**src/rtl/period_control_pkg.sv**
```systemverilog
`default_nettype none
// ============================================================================
// Module      : period_control_pkg
// Description : Shared definitions for the period_control operator stage:
//               FSM state encoding, period limits and the active-low
//               7-segment hex decode (also reused by regressive_counter).
// Revision    : 1.0 - initial release
// ============================================================================
package period_control_pkg;

  typedef enum logic [1:0] {
    IDLE    = 2'd0,
    RUNNING = 2'd1,
    PAUSED  = 2'd2
  } state_t;

  localparam logic [3:0] PERIOD_MIN = 4'd1;
  localparam logic [3:0] PERIOD_MAX = 4'd15;

  // Active-low segment image, bit order {g,f,e,d,c,b,a}.
  function automatic logic [6:0] hex7seg(input logic [3:0] value);
    logic [6:0] seg;
    case (value)
      4'h0:    seg = 7'b1000000;
      4'h1:    seg = 7'b1111001;
      4'h2:    seg = 7'b0100100;
      4'h3:    seg = 7'b0110000;
      4'h4:    seg = 7'b0011001;
      4'h5:    seg = 7'b0010010;
      4'h6:    seg = 7'b0000010;
      4'h7:    seg = 7'b1111000;
      4'h8:    seg = 7'b0000000;
      4'h9:    seg = 7'b0010000;
      4'hA:    seg = 7'b0001000;
      4'hB:    seg = 7'b0000011;
      4'hC:    seg = 7'b1000110;
      4'hD:    seg = 7'b0100001;
      4'hE:    seg = 7'b0000110;
      default: seg = 7'b0001110;
    endcase
    return seg;
  endfunction

endpackage
`default_nettype wire

```
**src/rtl/period_control_key_debouncer.sv**
```systemverilog
`default_nettype none
// ============================================================================
// Module      : key_debouncer
// Description : Debounces one active-low push-button and emits a single-cycle
//               pulse when a press is accepted.
// Revision    : 1.0 - initial release
// Ports       : clock       - system clock
//               reset       - synchronous active-low reset
//               key_n       - raw asynchronous button, active-low
//               level       - accepted (debounced) key level, 1 = released
//               press_pulse - one-cycle pulse on accepted 1->0 transition
// ============================================================================
module key_debouncer #(
  parameter int DEBOUNCE_CYCLES = 1000000
) (
  input  logic clock,
  input  logic reset,
  input  logic key_n,
  output logic level,
  output logic press_pulse
);

  localparam int CNT_W = (DEBOUNCE_CYCLES > 1) ? $clog2(DEBOUNCE_CYCLES) : 1;
  localparam logic [CNT_W-1:0] CNT_LAST = CNT_W'(DEBOUNCE_CYCLES - 1);

  logic             sync_1;
  logic             sync_2;
  logic [CNT_W-1:0] count;

  // The counter measures how long the synchronized key has disagreed with the
  // accepted level; any agreement restarts the measurement, so short bounces
  // never accumulate.
  always_ff @(posedge clock) begin
    if (!reset) begin
      sync_1      <= 1'b1;
      sync_2      <= 1'b1;
      level       <= 1'b1;
      count       <= '0;
      press_pulse <= 1'b0;
    end else begin
      sync_1      <= key_n;
      sync_2      <= sync_1;
      press_pulse <= 1'b0;
      if (sync_2 == level) begin
        count <= '0;
      end else if (count == CNT_LAST) begin
        level       <= sync_2;
        count       <= '0;
        press_pulse <= ~sync_2;
      end else begin
        count <= count + CNT_W'(1);
      end
    end
  end

endmodule
`default_nettype wire

```
**src/rtl/period_control.sv**
```systemverilog
`default_nettype none
// ============================================================================
// Module      : period_control
// Description : Operator input stage for regressive_counter. Debounces the
//               up/down/start keys, edits the countdown period while idle and
//               runs an IDLE/RUNNING/PAUSED control FSM.
// Revision    : 1.0 - initial release
// Ports       : clock          - 50 MHz system clock
//               reset          - synchronous active-low reset
//               key_up_n       - raw button, increments period (IDLE only)
//               key_down_n     - raw button, decrements period (IDLE only)
//               key_start_n    - raw button, start/pause toggle
//               finished       - end-of-countdown flag from regressive_counter
//               seconds_period - selected period, 1..15
//               start          - run level, 1 = count
//               hex4_period    - active-low 7-seg image of seconds_period
//               ledr8_running  - high while RUNNING
// ============================================================================
module period_control
  import period_control_pkg::*;
#(
  parameter int DEBOUNCE_CYCLES = 1000000,
  parameter int DEFAULT_PERIOD  = 5,
  parameter bit ONE_SHOT        = 1'b1
) (
  input  logic       clock,
  input  logic       reset,
  input  logic       key_up_n,
  input  logic       key_down_n,
  input  logic       key_start_n,
  input  logic       finished,
  output logic [3:0] seconds_period,
  output logic       start,
  output logic [6:0] hex4_period,
  output logic       ledr8_running
);

  localparam logic [3:0] RESET_PERIOD = 4'(DEFAULT_PERIOD);

  logic [2:0] key_levels_unused;
  logic       up_press;
  logic       down_press;
  logic       start_press;

  state_t     state;
  state_t     next_state;
  logic [3:0] next_period;
  logic       run_q;

  key_debouncer #(.DEBOUNCE_CYCLES(DEBOUNCE_CYCLES)) u_key_up (
    .clock       (clock),
    .reset       (reset),
    .key_n       (key_up_n),
    .level       (key_levels_unused[0]),
    .press_pulse (up_press)
  );

  key_debouncer #(.DEBOUNCE_CYCLES(DEBOUNCE_CYCLES)) u_key_down (
    .clock       (clock),
    .reset       (reset),
    .key_n       (key_down_n),
    .level       (key_levels_unused[1]),
    .press_pulse (down_press)
  );

  key_debouncer #(.DEBOUNCE_CYCLES(DEBOUNCE_CYCLES)) u_key_start (
    .clock       (clock),
    .reset       (reset),
    .key_n       (key_start_n),
    .level       (key_levels_unused[2]),
    .press_pulse (start_press)
  );

  always_ff @(posedge clock) begin
    if (!reset) begin
      state          <= IDLE;
      seconds_period <= RESET_PERIOD;
      hex4_period    <= hex7seg(RESET_PERIOD);
      run_q          <= 1'b0;
    end else begin
      state          <= next_state;
      seconds_period <= next_period;
      hex4_period    <= hex7seg(next_period);
      run_q          <= (next_state == RUNNING);
    end
  end

  // The period can only be edited from IDLE; the edit uses the state held
  // at the edge, so a start press and an edit press in the same cycle both
  // take effect.
  always_comb begin
    next_state  = state;
    next_period = seconds_period;
    case (state)
      IDLE: begin
        if (start_press) begin
          next_state = RUNNING;
        end
        if (up_press && !down_press && (seconds_period != PERIOD_MAX)) begin
          next_period = seconds_period + 4'd1;
        end else if (down_press && !up_press && (seconds_period != PERIOD_MIN)) begin
          next_period = seconds_period - 4'd1;
        end
      end
      RUNNING: begin
        // finished outranks a coincident start press in one-shot mode
        if (ONE_SHOT && finished) begin
          next_state = IDLE;
        end else if (start_press) begin
          next_state = PAUSED;
        end
      end
      PAUSED: begin
        if (start_press) begin
          next_state = RUNNING;
        end
      end
      default: begin
        next_state = IDLE;
      end
    endcase
  end

  assign start         = run_q;
  assign ledr8_running = run_q;

endmodule
`default_nettype wire

```
**config.mk**
```make
export PLATFORM = ihp-sg13g2
export DESIGN_NAME = period_control
export DESIGN_NICKNAME = d
export VERILOG_FILES = /design/src/rtl/period_control_pkg.sv /design/src/rtl/period_control_key_debouncer.sv /design/src/rtl/period_control.sv
export SDC_FILE = /design/constraint.sdc
export NUM_CORES = 1
export LEC_CHECK = 0
export ABC_CLOCK_PERIOD_IN_PS = 2900
export BUFFER_PORTS_ARGS = -buffer_cell sg13g2_buf_2
export CELL_PAD_IN_SITES_DETAIL_PLACEMENT = 1
export CELL_PAD_IN_SITES_GLOBAL_PLACEMENT = 1
export CORE_MARGIN = 20
export CORE_UTILIZATION = 35
export DETAILED_ROUTE_END_ITERATION = 10
export HOLD_SLACK_MARGIN = 0.03
export PLACE_DENSITY = 0.72
export SLEW_MARGIN = 40
export SYNTH_ARGS = -nofsm -noshare
export SYNTH_HDL_FRONTEND = slang
export SYNTH_SLANG_ARGS = --single-unit
```
**constraint.sdc**
```tcl
create_clock -name clock -period 2.9 [get_ports clock]
set_clock_uncertainty 0.1 [all_clocks]
set_input_delay 0.58 -clock clock [delete_from_list [all_inputs] [get_ports clock]]
set_output_delay 0.58 -clock clock [all_outputs]
set_load 0.005 [all_outputs]
```
## Word level (Yosys, flattened, before mapping)

Memory sizes are Yosys's and may differ from the RTL's. A register that Yosys moved wholly into a read port is not among the register bits.
Cells that the tools add are included.

- Add/subtract/negate cells: 5
- Equal/unequal tests: 11
- Muxes and demuxes: 7
- Bitwise logic cells: 10
- Reduce and logical (&&, ||, !) cells: 18

Operator list:

| operator | count |
|---|---|
| $add 20x1->20 const B | 3 |
| $eq 20x20->1 const B | 3 |
| $reduce_or 3->1 | 6 |
| $mux 4 | 3 |
| $not 1->1 | 10 |
| $mux 2 | 3 |
| $reduce_and 2->1 | 3 |
| $add 4x1->4 const B | 1 |
| $eq 2x1->1 const B | 2 |
| $logic_and 1x1->1 | 4 |
| $ne 4x1->1 const B | 1 |
| $ne 4x4->1 const B | 1 |
| $pmux 2 s2 | 1 |
| $sub 4x1->4 const B | 1 |
| $eq 1x1->1 | 3 |
| $logic_not 1->1 | 3 |
| $eq 2x2->1 const B | 1 |
| $logic_not 2->1 | 1 |
| $reduce_or 2->1 | 1 |

- Flip-flop bits (word level): 79
- ROM bits: 112
- Bits of input ports: 6
- Output and inout port bits: 13
- Logic and storage cells: 70
- Memories kept: 1

Memory list:

| memory | words | width | read ports | clocked after memory_dff | write ports | RTL line | source |
|---|---|---|---|---|---|---|---|
| (name not given) | 16 | 7 | 1 | 1 | 0 | period_control_pkg.sv:23 | `case (value)` |

## Longest topological paths before layout

Gate-level depths: netlist of run 1.

- Word-level depth: 6
- Mapped depth: 8
- Gate-level depth less buffers: 7

## Cells and area by module

From an unflattened synthesis of run 1, not the netlist that was laid out.

- Cell total of the unflattened synthesis: 511
- Area total of the unflattened synthesis: 8,554.8 um2

Modules (own cells, without submodules):

| module | times used | cells each | area an instance (um2) | sequential area each (um2) |
|---|---|---|---|---|
| key_debouncer | 3 | 132 | 2,288.0 | 1,175.7 |
| period_control | 1 | 115 | 1,690.9 | 636.9 |

## Worst setup path before layout of run 1

OpenSTA, ideal clock, no wires.

- Kind: input to register
- Start point: input port reset
- End point: register u_key_down.count[11]
- Setup time: 0.122 ns
- Data arrival time: 1.285 ns
- Required time: 2.678 ns
- Setup slack: 1.392 ns
- Cell stages on the path: 6
- Path buffers: 3
- Cell sequence: buf_1 > nand2_1 > or2_1 > buf_1 > buf_1 > nor2_1

- Word-level cells in the longest chain between the ends: 2

Ends and longest elaborated chain:

| item | RTL line | source |
|---|---|---|
| start, declared | period_control.sv:27 | `input logic reset,` |
| $not 1->1 (no source line) | - |  |
| $reduce_or 3->1 (no source line) | - |  |
| end signal, assigned | period_control_key_debouncer.sv:51 | `count <= count + CNT_W'(1);` |
| end, declared | period_control_key_debouncer.sv:28 | `logic [CNT_W-1:0] count;` |

No other way between the ends.
A chain may end at the register's enable or synchronous reset.

## Worst setup path after layout of run 1

- Start point: register u_key_start.count[0]
- End point: register u_key_start.count[2]

- Word-level cells in the longest chain between the ends: 2
- Elaborated cells between the ends (all ways): 3
- Those cells by class: 1 x add/sub; 1 x eq/ne; 1 x reduce/logical

Ends and longest elaborated chain:

| item | RTL line |
|---|---|
| start, declared | period_control_key_debouncer.sv:28 |
| start signal, assigned | period_control_key_debouncer.sv:51 |
| parallel branches: the longest is 2 deep, another holds $add 20x1->20 | - |

Several ways; the timed one is not identified.

==> results of run 1 <==
[how the worst min path moves through the flow]
stage	from	end	slack, ps	cells after the start
2_1_floorplan	u_key_down.sync_1	u_key_down.sync_2	150	1
3_3_place_gp	u_key_up.sync_1	u_key_up.sync_2	160	1
3_5_place_dp	u_key_up.sync_1	u_key_up.sync_2	160	1
4_1_cts	u_key_up.sync_1	u_key_up.sync_2	170	1
5_1_grt	u_key_up.sync_1	u_key_up.sync_2	170	1
6_report	u_key_up.sync_1	u_key_up.sync_2	160	1
[registers in the layout, indices dropped and copies added (netlist names), 4 cells and up]
signal and cells:
u_key_down.count 20, u_key_start.count 20, u_key_up.count 20, hex4_period 7, seconds_period 4
[metrics by stage]
step | hold WS, ps | power [uW] | worst slack (ps) | instances | utilization
floorplan | 153 | 1630 | 1390 | 501 | -
CTS | 166 | 2870 | 972 | 545 | 0.442
global route | 172 | 2930 | 769 | 545 | 0.442
detailed placement | 158 | 1650 | 1010 | 517 | 0.402
finish | 163 | 2850 | 999 | 545 | 0.442
global placement | 155 | 1640 | 1070 | 517 | 0.402
[per-layer routing]
layer / GRT usage / share of wire / wire length (um)
Metal3: 0.0713 / 0.42 / 4500
Metal2: 0.115 / 0.58 / 6270
Metal4: 0 / 0.0043 / 47
Metal5: 0 / 0 / 0
[layout make-up]
| type | count | share of cell area |
|---|---|---|
| flip-flops and latches | 85 | 0.465 |
| tie cells | 85 | 0.0688 |
| clock inverters | 11 | 0.00668 |
| repair buffers | 29 | 0.0271 |
| clock buffers | 17 | 0.0836 |
| multi-input cells | 301 | 0.339 |
| inverters | 17 | 0.0103 |
[power by group through the flow]
stage	combinational (uW)	clock, uW	sequential, uW
detailed placement	47.2	0	1600
global route	56.8	1290	1580
global placement	46.9	0	1600
CTS	47.6	1240	1580
floorplan	32.9	0	1600
finish	48.2	1210	1580
[worst register-to-register path, stage by stage, from the launching register on]
cell      delay, ps
dfrbpq_1        220
and4_1          210
and3_1          200
nand2_1          90
nor4_1          300
nand3b_1        200
buf_1           190
buf_1           190
nor2_1           70
[synthesized netlist by cell type, drive strengths merged (7+ instances only)]
master / number / area share
a21oi: 9 / 0.011
and2: 7 / 0.0086
buf: 13 / 0.014
dfrbpq: 85 / 0.56
inv: 17 / 0.013
nand2: 37 / 0.036
nand2b: 12 / 0.015
nand3: 32 / 0.039
nand4: 8 / 0.012
nor2: 72 / 0.071
nor3: 7 / 0.0096
nor4: 12 / 0.019
o21ai: 9 / 0.011
xnor2: 25 / 0.049
xor2: 34 / 0.067
[cells by family after synthesis]
kind of cell	Yosys count	synth area share
AND/OR/NAND/NOR	213	0.252
flip-flops	85	0.563
XOR/XNOR	59	0.116
buffers and inverters	30	0.0262
AO/OA/AOI/OAI	26	0.0350
multiplexers	3	0.00735
other	1	0.000981
==> run_results.csv, run 1 <==
group,metric,value,unit
floorplanning,io_pins,19,
cts,clock_sinks,85,
sta,fin_setup_tns,0,ps
final_layout,synthToLayoutAreaGrowth,21.1,%
critical_path,cp.arrival,1970,ps
power_and_ir_drop,irDropWorstVdd,2840,uV
cts,hold_buffers,0,
cts,cts_buffers,17,
route,viasPerCell,5.24,
floorplanning,die_area,34400,sq um
sta,maxSlewViolCount,0,
sta,rsz0062_at_grt,"no",
floorplanning,core,20300,sq um
logic_synthesis,synth_warnings,1,
cts,cts_resized,0,
global_routing,grt_usage,0.0454,
critical_path,worstPathRequired,2970,ps
critical_path,crit_end,"u_key_start.count[2]",
critical_path,crit_chain,"and4_1, and3_1, nand2_1, nor4_1, nand3b_1, buf_1, buf_1, nor2_1",
sta,tightestPinTransition,427,ps
critical_path,worst-path-stages,8,
logic_synthesis,seq_area_frac_synth,0.563,
cts,htree_num_levels,4,
final_layout,diodes,0,
sta,setup_viol,0,
critical_path,critPathBufInv,2,
route,ant_nets,0,
cts,cts_tree,"built",
critical_path,path_common_cell,"buf_1",
power_and_ir_drop,power_switching,414,uW
route,routed_wl,10800,um
critical_path,crit_slowest_cell,"nor4_1",
floorplanning,die_height,185,um
sta,period_needed,1900,ps
critical_path,r2r_slack,1000,ps
critical_path,end_kind,"flop",
critical_path,critPathMaxFanout,8,
power_and_ir_drop,pwr-share-seq,0.557,
critical_path,critical_path_class,"flop to flop",
critical_path,cp-startpoint,"u_key_start.count[0]",
power_and_ir_drop,p_per_area,318,nW/um^2
power_and_ir_drop,combPwrFrac,0.017,
sta,hold_viol_final,0,
worst_hold_path,hold_path_class,"flop to flop",
logic_synthesis,synthCells,417,
critical_path,critPathMaxStageDelay,300,ps
final_layout,design_area,8960,sq um
floorplanning,initial_core_util,0.365,
run,max_cap_violations,0,
sta,fin_crit_sh,0.655,
cts,clk_pin_slew,30,ps
run_status,status,"complete, but fails checks",
cts,cts_setup_buffers,0,
route,drc,0,
sta,relSlewSlack,0.830,
critical_path,start_kind,"flop",
placed_design,postPlaceCellArea,8150,sq um
placed_design,hpwl,7920,um
final_layout,drive_above_1_share,0.0716,
logic_synthesis,netlist_area,7400,sq um
cts,clockRootBuffer,"buf_8",
logic_synthesis,synth-main-ff-cell,"dfrbpq_1",
global_routing,grt_start_max_net_pins,17,
critical_path,reg2reg_from,"u_key_start.count[0]",
global_routing,antenna_found_initial,0,
global_routing,grt_pass1_vias,3110,
critical_path,crit_family,"simple AND/OR/NAND/NOR gates",
run_status,violations,"max-fanout violations",
floorplanning,die_w,185,um
critical_path,reg2reg_to,"u_key_start.count[2]",
cts,clockBufferDepth,2,
global_routing,grt_pass1_wl,18100,um
sta,drv_fanout,1,
sta,fmax,526,MHz
logic_synthesis,syn_avg_cell_area,17.7,sq um
global_routing,grt-ovfl-total,0,
final_layout,fill_cells,1380,
route,vias,2858,
floorplanning,tap_cells,0,
floorplanning,rows,37,
placed_design,place_congestion,0.463,
route,wl_per_cell,19.9,um
final_layout,multiInputGateArea,3040,sq um
placed_design,io_buffers,18,
power_and_ir_drop,leakagePower,0.697,uW
critical_path,ff2ff_path_depth,8,
final_layout,nets,542,
power_and_ir_drop,clockPowerShare,0.426,
logic_synthesis,yosys.cell_types.count,31,
cts,clock_latency,290,ps
power_and_ir_drop,p_int,2430,uW
final_layout,area.sequential,4160,sq um
logic_synthesis,ys_seq_elements,85,
route,drt_pre_antenna_iters,4,
route,first_iter_violations,85,
power_and_ir_drop,switching_share,0.145,
final_layout,most-common-layout-cells,"dfrbpq_1, tiehi, nor2_1, nand2_1, xor2_1",
(Power assumes the default switching activity.)
==> run 2: changes to the inputs <==
ABC_CLOCK_PERIOD_IN_PS = 1700   (was 2900)
PLACE_DENSITY = 0.74   (was 0.72)
clock period = 1.7 ns   (was 2.9 ns; I/O delays follow)
==> run 2 against run 1 <==
  * The run still ends with max-fanout violations unresolved
  * Clock power rose by 70%
  * Final area increased by 1.9%
  * First-iteration DRC count grew 2.4%
  * Fmax is 23% higher
  * Sequential cell count stayed put
  * Cell count up 2.8%
  * Combinational power grew 98%
  * Critical path depth decreased by 1
  * Via count up 3.2%
  * Die area unchanged
  * Critical endpoint is now u_key_up.count[18]
  * Highest routed layer unchanged
==> run_results.csv, run 2 (synthesis results as in run 1) <==
group,metric,value,unit
cts,clock_sinks,85,
final_layout,nets,557,
critical_path,critPathMaxFanout,5,
power_and_ir_drop,leakagePower,0.689,uW
cts,clock_latency,290,ps
global_routing,grt-ovfl-total,0,
placed_design,hpwl,8070,um
final_layout,most-common-layout-cells,"dfrbpq_1, tiehi, nor2_1, nand2_1, xor2_1",
sta,hold_viol_final,0,
sta,fmax,649,MHz
cts,htree_num_levels,4,
floorplanning,rows,37,
global_routing,grt_pass1_wl,18500,um
route,drc,0,
sta,tightestPinTransition,340,ps
route,first_iter_violations,87,
power_and_ir_drop,irDropWorstVdd,4430,uV
cts,clockRootBuffer,"buf_8",
cts,clockBufferDepth,2,
run_status,violations,"max-fanout violations",
floorplanning,die_area,34400,sq um
sta,setup_ws,158,ps
worst_hold_path,hold_path_class,"primary input to flop",
cts,hold_buffers,0,
route,route.metal3.wl,4450,um
run_status,status,"complete, but fails checks",
floorplanning,io_pins,19,
sta,maxSlewViolCount,0,
placed_design,io_buffers,18,
route,ant_nets,0,
sta,fin_crit_sh,0.907,
global_routing,antenna_found_initial,0,
route,viasPerCell,5.27,
floorplanning,tap_cells,0,
sta,period_needed,1540,ps
route,drt_pre_antenna_iters,4,
floorplanning,core,20300,sq um
final_layout,diodes,0,
route,vias,2949,
critical_path,worstPathRequired,1770,ps
sta,fin_setup_tns,0,ps
floorplanning,die_height,185,um
final_layout,drive_above_1_share,0.0929,
route,wl_per_cell,19.7,um
global_routing,grt_usage,0.0461,
sta,rsz0062_at_grt,"no",
power_and_ir_drop,p_per_area,533,nW/um^2
route,dr_wl_metal4,92,um
sta,setup_viol,0,
cts,cts_tree,"built",
critical_path,critical_path_class,"flop to flop",
critical_path,start_kind,"flop",
global_routing,grt_start_max_net_pins,17,
route,drt-metal2-wl,6480,um
final_layout,reg_top3,"u_key_down.count: 20 flops, u_key_start.count: 20 flops, u_key_up.count: 20 flops",
cts,cts_buffers,17,
floorplanning,die_w,185,um
route,routed_wl,11000,um
run,max_cap_violations,0,
critical_path,cp.arrival,1610,ps
placed_design,pre_cts_slack,73.4,ps
floorplanning,initial_core_util,0.365,
placed_design,place_congestion,0.464,
cts,clk_pin_slew,30,ps
sta,relSlewSlack,0.864,
global_routing,grt_pass1_vias,3180,
final_layout,synthToLayoutAreaGrowth,23.3,%
critical_path,end_kind,"flop",
sta,drv_fanout,1,
[run 2: cell count changes in the layout (fill, tap and decap cells not counted), sizes merged]
cell  change
buf      +15
[run 2: report_power, final]
group          switching, uW  internal [uW]  total (uW)
clock                    638           1430        2060
combinational           58.9           36.5        95.4
sequential              6.27           2700        2700
[run 2: area by class of cell]
| cell class | instances | area [sq um] |
|---|---|---|
| tie cells | 85 | 617 |
| clock inverters | 11 | 59.9 |
| multi-input cells | 301 | 3070 |
| flip-flops and latches | 85 | 4160 |
| repair buffers | 44 | 379 |
| fillers | 1372 | 11100 |
| clock buffers | 17 | 749 |
| inverters | 17 | 92.5 |
[run 2: path summary, 6_finish.rpt]
kind                      from            endpoint  slack (ps)  cells past startpoint
max          u_key_up.count[0]  u_key_up.count[18]         160                      7
min                key_start_n  u_key_start.sync_1         100                      2
max reg2reg  u_key_up.count[0]  u_key_up.count[18]         160                      7
min reg2reg    u_key_up.sync_1     u_key_up.sync_2         160                      1
[run 2: timing repair]
item	in CTS	in global routing
gates resized for setup	0	7
endpoints found under the setup margin	0	17
setup buffers	0	6
[run 2: per-layer routing]
metal   vias to the layer above  part of all wire  global-route usage
Metal1                     1651                 -                   -
Metal5                        -                 0                   0
Metal2                     1274              0.59               0.120
Metal3                       24              0.40              0.0700
Metal4                        0            0.0084                   0
[run 2: critical path, stage by stage (launching register included)]
cell      delay, ps
dfrbpq_1        230
nand3_1         150
nor2_1          140
nand3_1         130
nor4_1          330
nand3_1         160
xor2_1          120
nor2_1           50
[run 2: per-stage QoR]
step / utilization / total power [uW] / instances / hold WS, ps / instance area [sq um]
2_1_floorplan: - / 2780 / 501 / 153 / 8010
3_3_place_gp: 0.406 / 2810 / 526 / 157 / 8240
3_5_place_dp: 0.406 / 2810 / 526 / 159 / 8240
4_1_cts: 0.446 / 4910 / 554 / 93.6 / 9050
5_1_grt: 0.450 / 5000 / 560 / 74.6 / 9130
6_report: 0.450 / 4860 / 560 / 105 / 9130
==> run 3: changes to the inputs <==
CORE_UTILIZATION = 38   (was 35)
PLACE_DENSITY = 0.78   (was 0.74)
==> run 3 against run 2 <==
  * The run still ends with max-fanout violations unresolved
  * First-iteration DRC count decreased by 3.4%
  * Cell count increased by 0.54%
  * Hold slack improved by 0.80 ps
  * Sequential cell count unchanged
  * Global-route usage increased by 0.55 points
  * Critical path depth increased by 1
  * Fmax decreased by 3.4%
==> run_results.csv, run 3 (synthesis results as in run 1) <==
group,metric,value,unit
placed_design,io_buffers,18,
run_status,status,"complete, but fails checks",
sta,period_needed,1600,ps
power_and_ir_drop,clockPowerShare,0.426,
cts,htree_num_levels,4,
floorplanning,initial_core_util,0.391,
placed_design,pre_cts_slack,59.8,ps
sta,fin_crit_sh,0.939,
sta,drv_fanout,1,
cts,clock_latency,300,ps
global_routing,grt_pass1_vias,3213,
placed_design,dpl.cell_count,526,
critical_path,critPathMaxFanout,7,
cts,clockRootBuffer,"buf_8",
sta,fmax,627,MHz
route,first_iter_violations,84,
power_and_ir_drop,leakagePower,0.602,uW
cts,hold_buffers,0,
sta,whs,106,ps
critical_path,cp.arrival,1650,ps
final_layout,most-common-layout-cells,"dfrbpq_1, tiehi, nor2_1, nand2_1, xor2_1",
final_layout,nets,560,
route,viasPerCell,5.36,
route,routed_wl,11700,um
cts,cts_buffers,17,
cts,cts_tree,"built",
floorplanning,core,18900,sq um
final_layout,drive_above_1_share,0.0853,
cts,clk_pin_slew,30,ps
power_and_ir_drop,combPwrFrac,0.019,
route,ant_nets,0,
global_routing,grt_start_max_net_pins,17,
placed_design,place_congestion,0.465,
power_and_ir_drop,switching_share,0.147,
critical_path,critical_path_class,"flop to flop",
final_layout,reg_top3,"u_key_down.count: 20 flops, u_key_start.count: 20 flops, u_key_up.count: 20 flops",
run_status,violations,"max-fanout violations",
floorplanning,io_pins,19,
sta,relSlewSlack,0.874,
placed_design,hpwl,8450,um
cts,clock_sinks,85,
sta,tightestPinTransition,316,ps
global_routing,grt_pass1_wl,19200,um
route,drt_pre_antenna_iters,3,
floorplanning,die_area,32200,sq um
run,max_cap_violations,0,
sta,setup_ws,104,ps
power_and_ir_drop,pwr-share-seq,0.555,
sta,maxSlewViolCount,0,
sta,hold_viol_final,0,
floorplanning,rows,36,
sta,fin_setup_tns,0,ps
route,vias,3020,
cts,clockBufferDepth,2,
route,wl_per_cell,20.7,um
global_routing,antenna_found_initial,0,
route,drc,0,
power_and_ir_drop,power_switching,716,uW
floorplanning,die_height,180,um
critical_path,start_kind,"flop",
final_layout,synthToLayoutAreaGrowth,23.2,%
sta,setup_viol,0,
floorplanning,tap_cells,0,
worst_hold_path,hold_path_class,"primary input to flop",
critical_path,worstPathRequired,1750,ps
floorplanning,die_w,180,um
final_layout,stdcell_count,563,
global_routing,grt_usage,0.0516,
power_and_ir_drop,irDropWorstVdd,5150,uV
final_layout,diodes,0,
power_and_ir_drop,p_int,4150,uW
power_and_ir_drop,p_per_area,534,nW/um^2
critical_path,end_kind,"flop",
global_routing,grt-ovfl-total,0,
[run 3: cell types whose count changed in the layout (fill, tap and decap cells not counted), sizes merged]
cell,delta
buf,+3
[run 3: area by class of cell]
class                   instances  area [sq um]
fillers                      1277          9830
flip-flops and latches         85          4160
repair buffers                 47           385
clock buffers                  17           749
clock inverters                11          59.9
tie cells                      85           617
inverters                      17          92.5
multi-input cells             301          3050
[run 3: worst paths after layout]
path	from	endpoint	slack, ps	cells past startpoint
worst max-delay path	ledr8_running	hex4_period[3]	100	8
worst min-delay path	key_start_n	u_key_start.sync_1	110	2
worst max register to register	ledr8_running	hex4_period[3]	100	8
worst min register to register	u_key_start.sync_1	u_key_start.sync_2	170	1
[run 3: stage by stage]
step            util  power (uW)  cell area (sq um)
3_3_place_gp   0.434        2810               8220
5_1_grt        0.481        5010               9120
3_5_place_dp   0.434        2810               8220
2_1_floorplan      -        2780               8010
4_1_cts        0.477        4900               9030
6_report       0.481        4870               9120
[run 3: worst max-delay path: stages, from the launching register on]
cell and delay, ps:
dfrbpq_1 220, nor2_1 200, and4_1 240, or2_1 90, a221oi_1 60, buf_2 120
buf_1 140, nand3b_1 130, a221oi_1 150
[run 3: power by group through the flow]
stage          registers (uW)  clock network (uW)  logic, uW
2_1_floorplan            2720                   0       56.1
3_3_place_gp             2720                   0       80.4
3_5_place_dp             2730                   0       82.4
4_1_cts                  2700                2120       82.8
5_1_grt                  2700                2200        109
6_report                 2700                2070       94.7
[run 3: repair_timing]
action	4_1_cts	5_1_grt
endpoints found under the setup margin	0	35
setup buffers	0	9
endpoints found under the hold margin	0	0
resized for setup	0	4
[run 3: routing by layer]
metal	routed length (um)	global-route usage	vias to the layer above
Metal5	0	0	-
Metal4	27	0	0
Metal3	4510	0.0744	8
Metal2	7130	0.140	1353
Metal1	-	-	1659
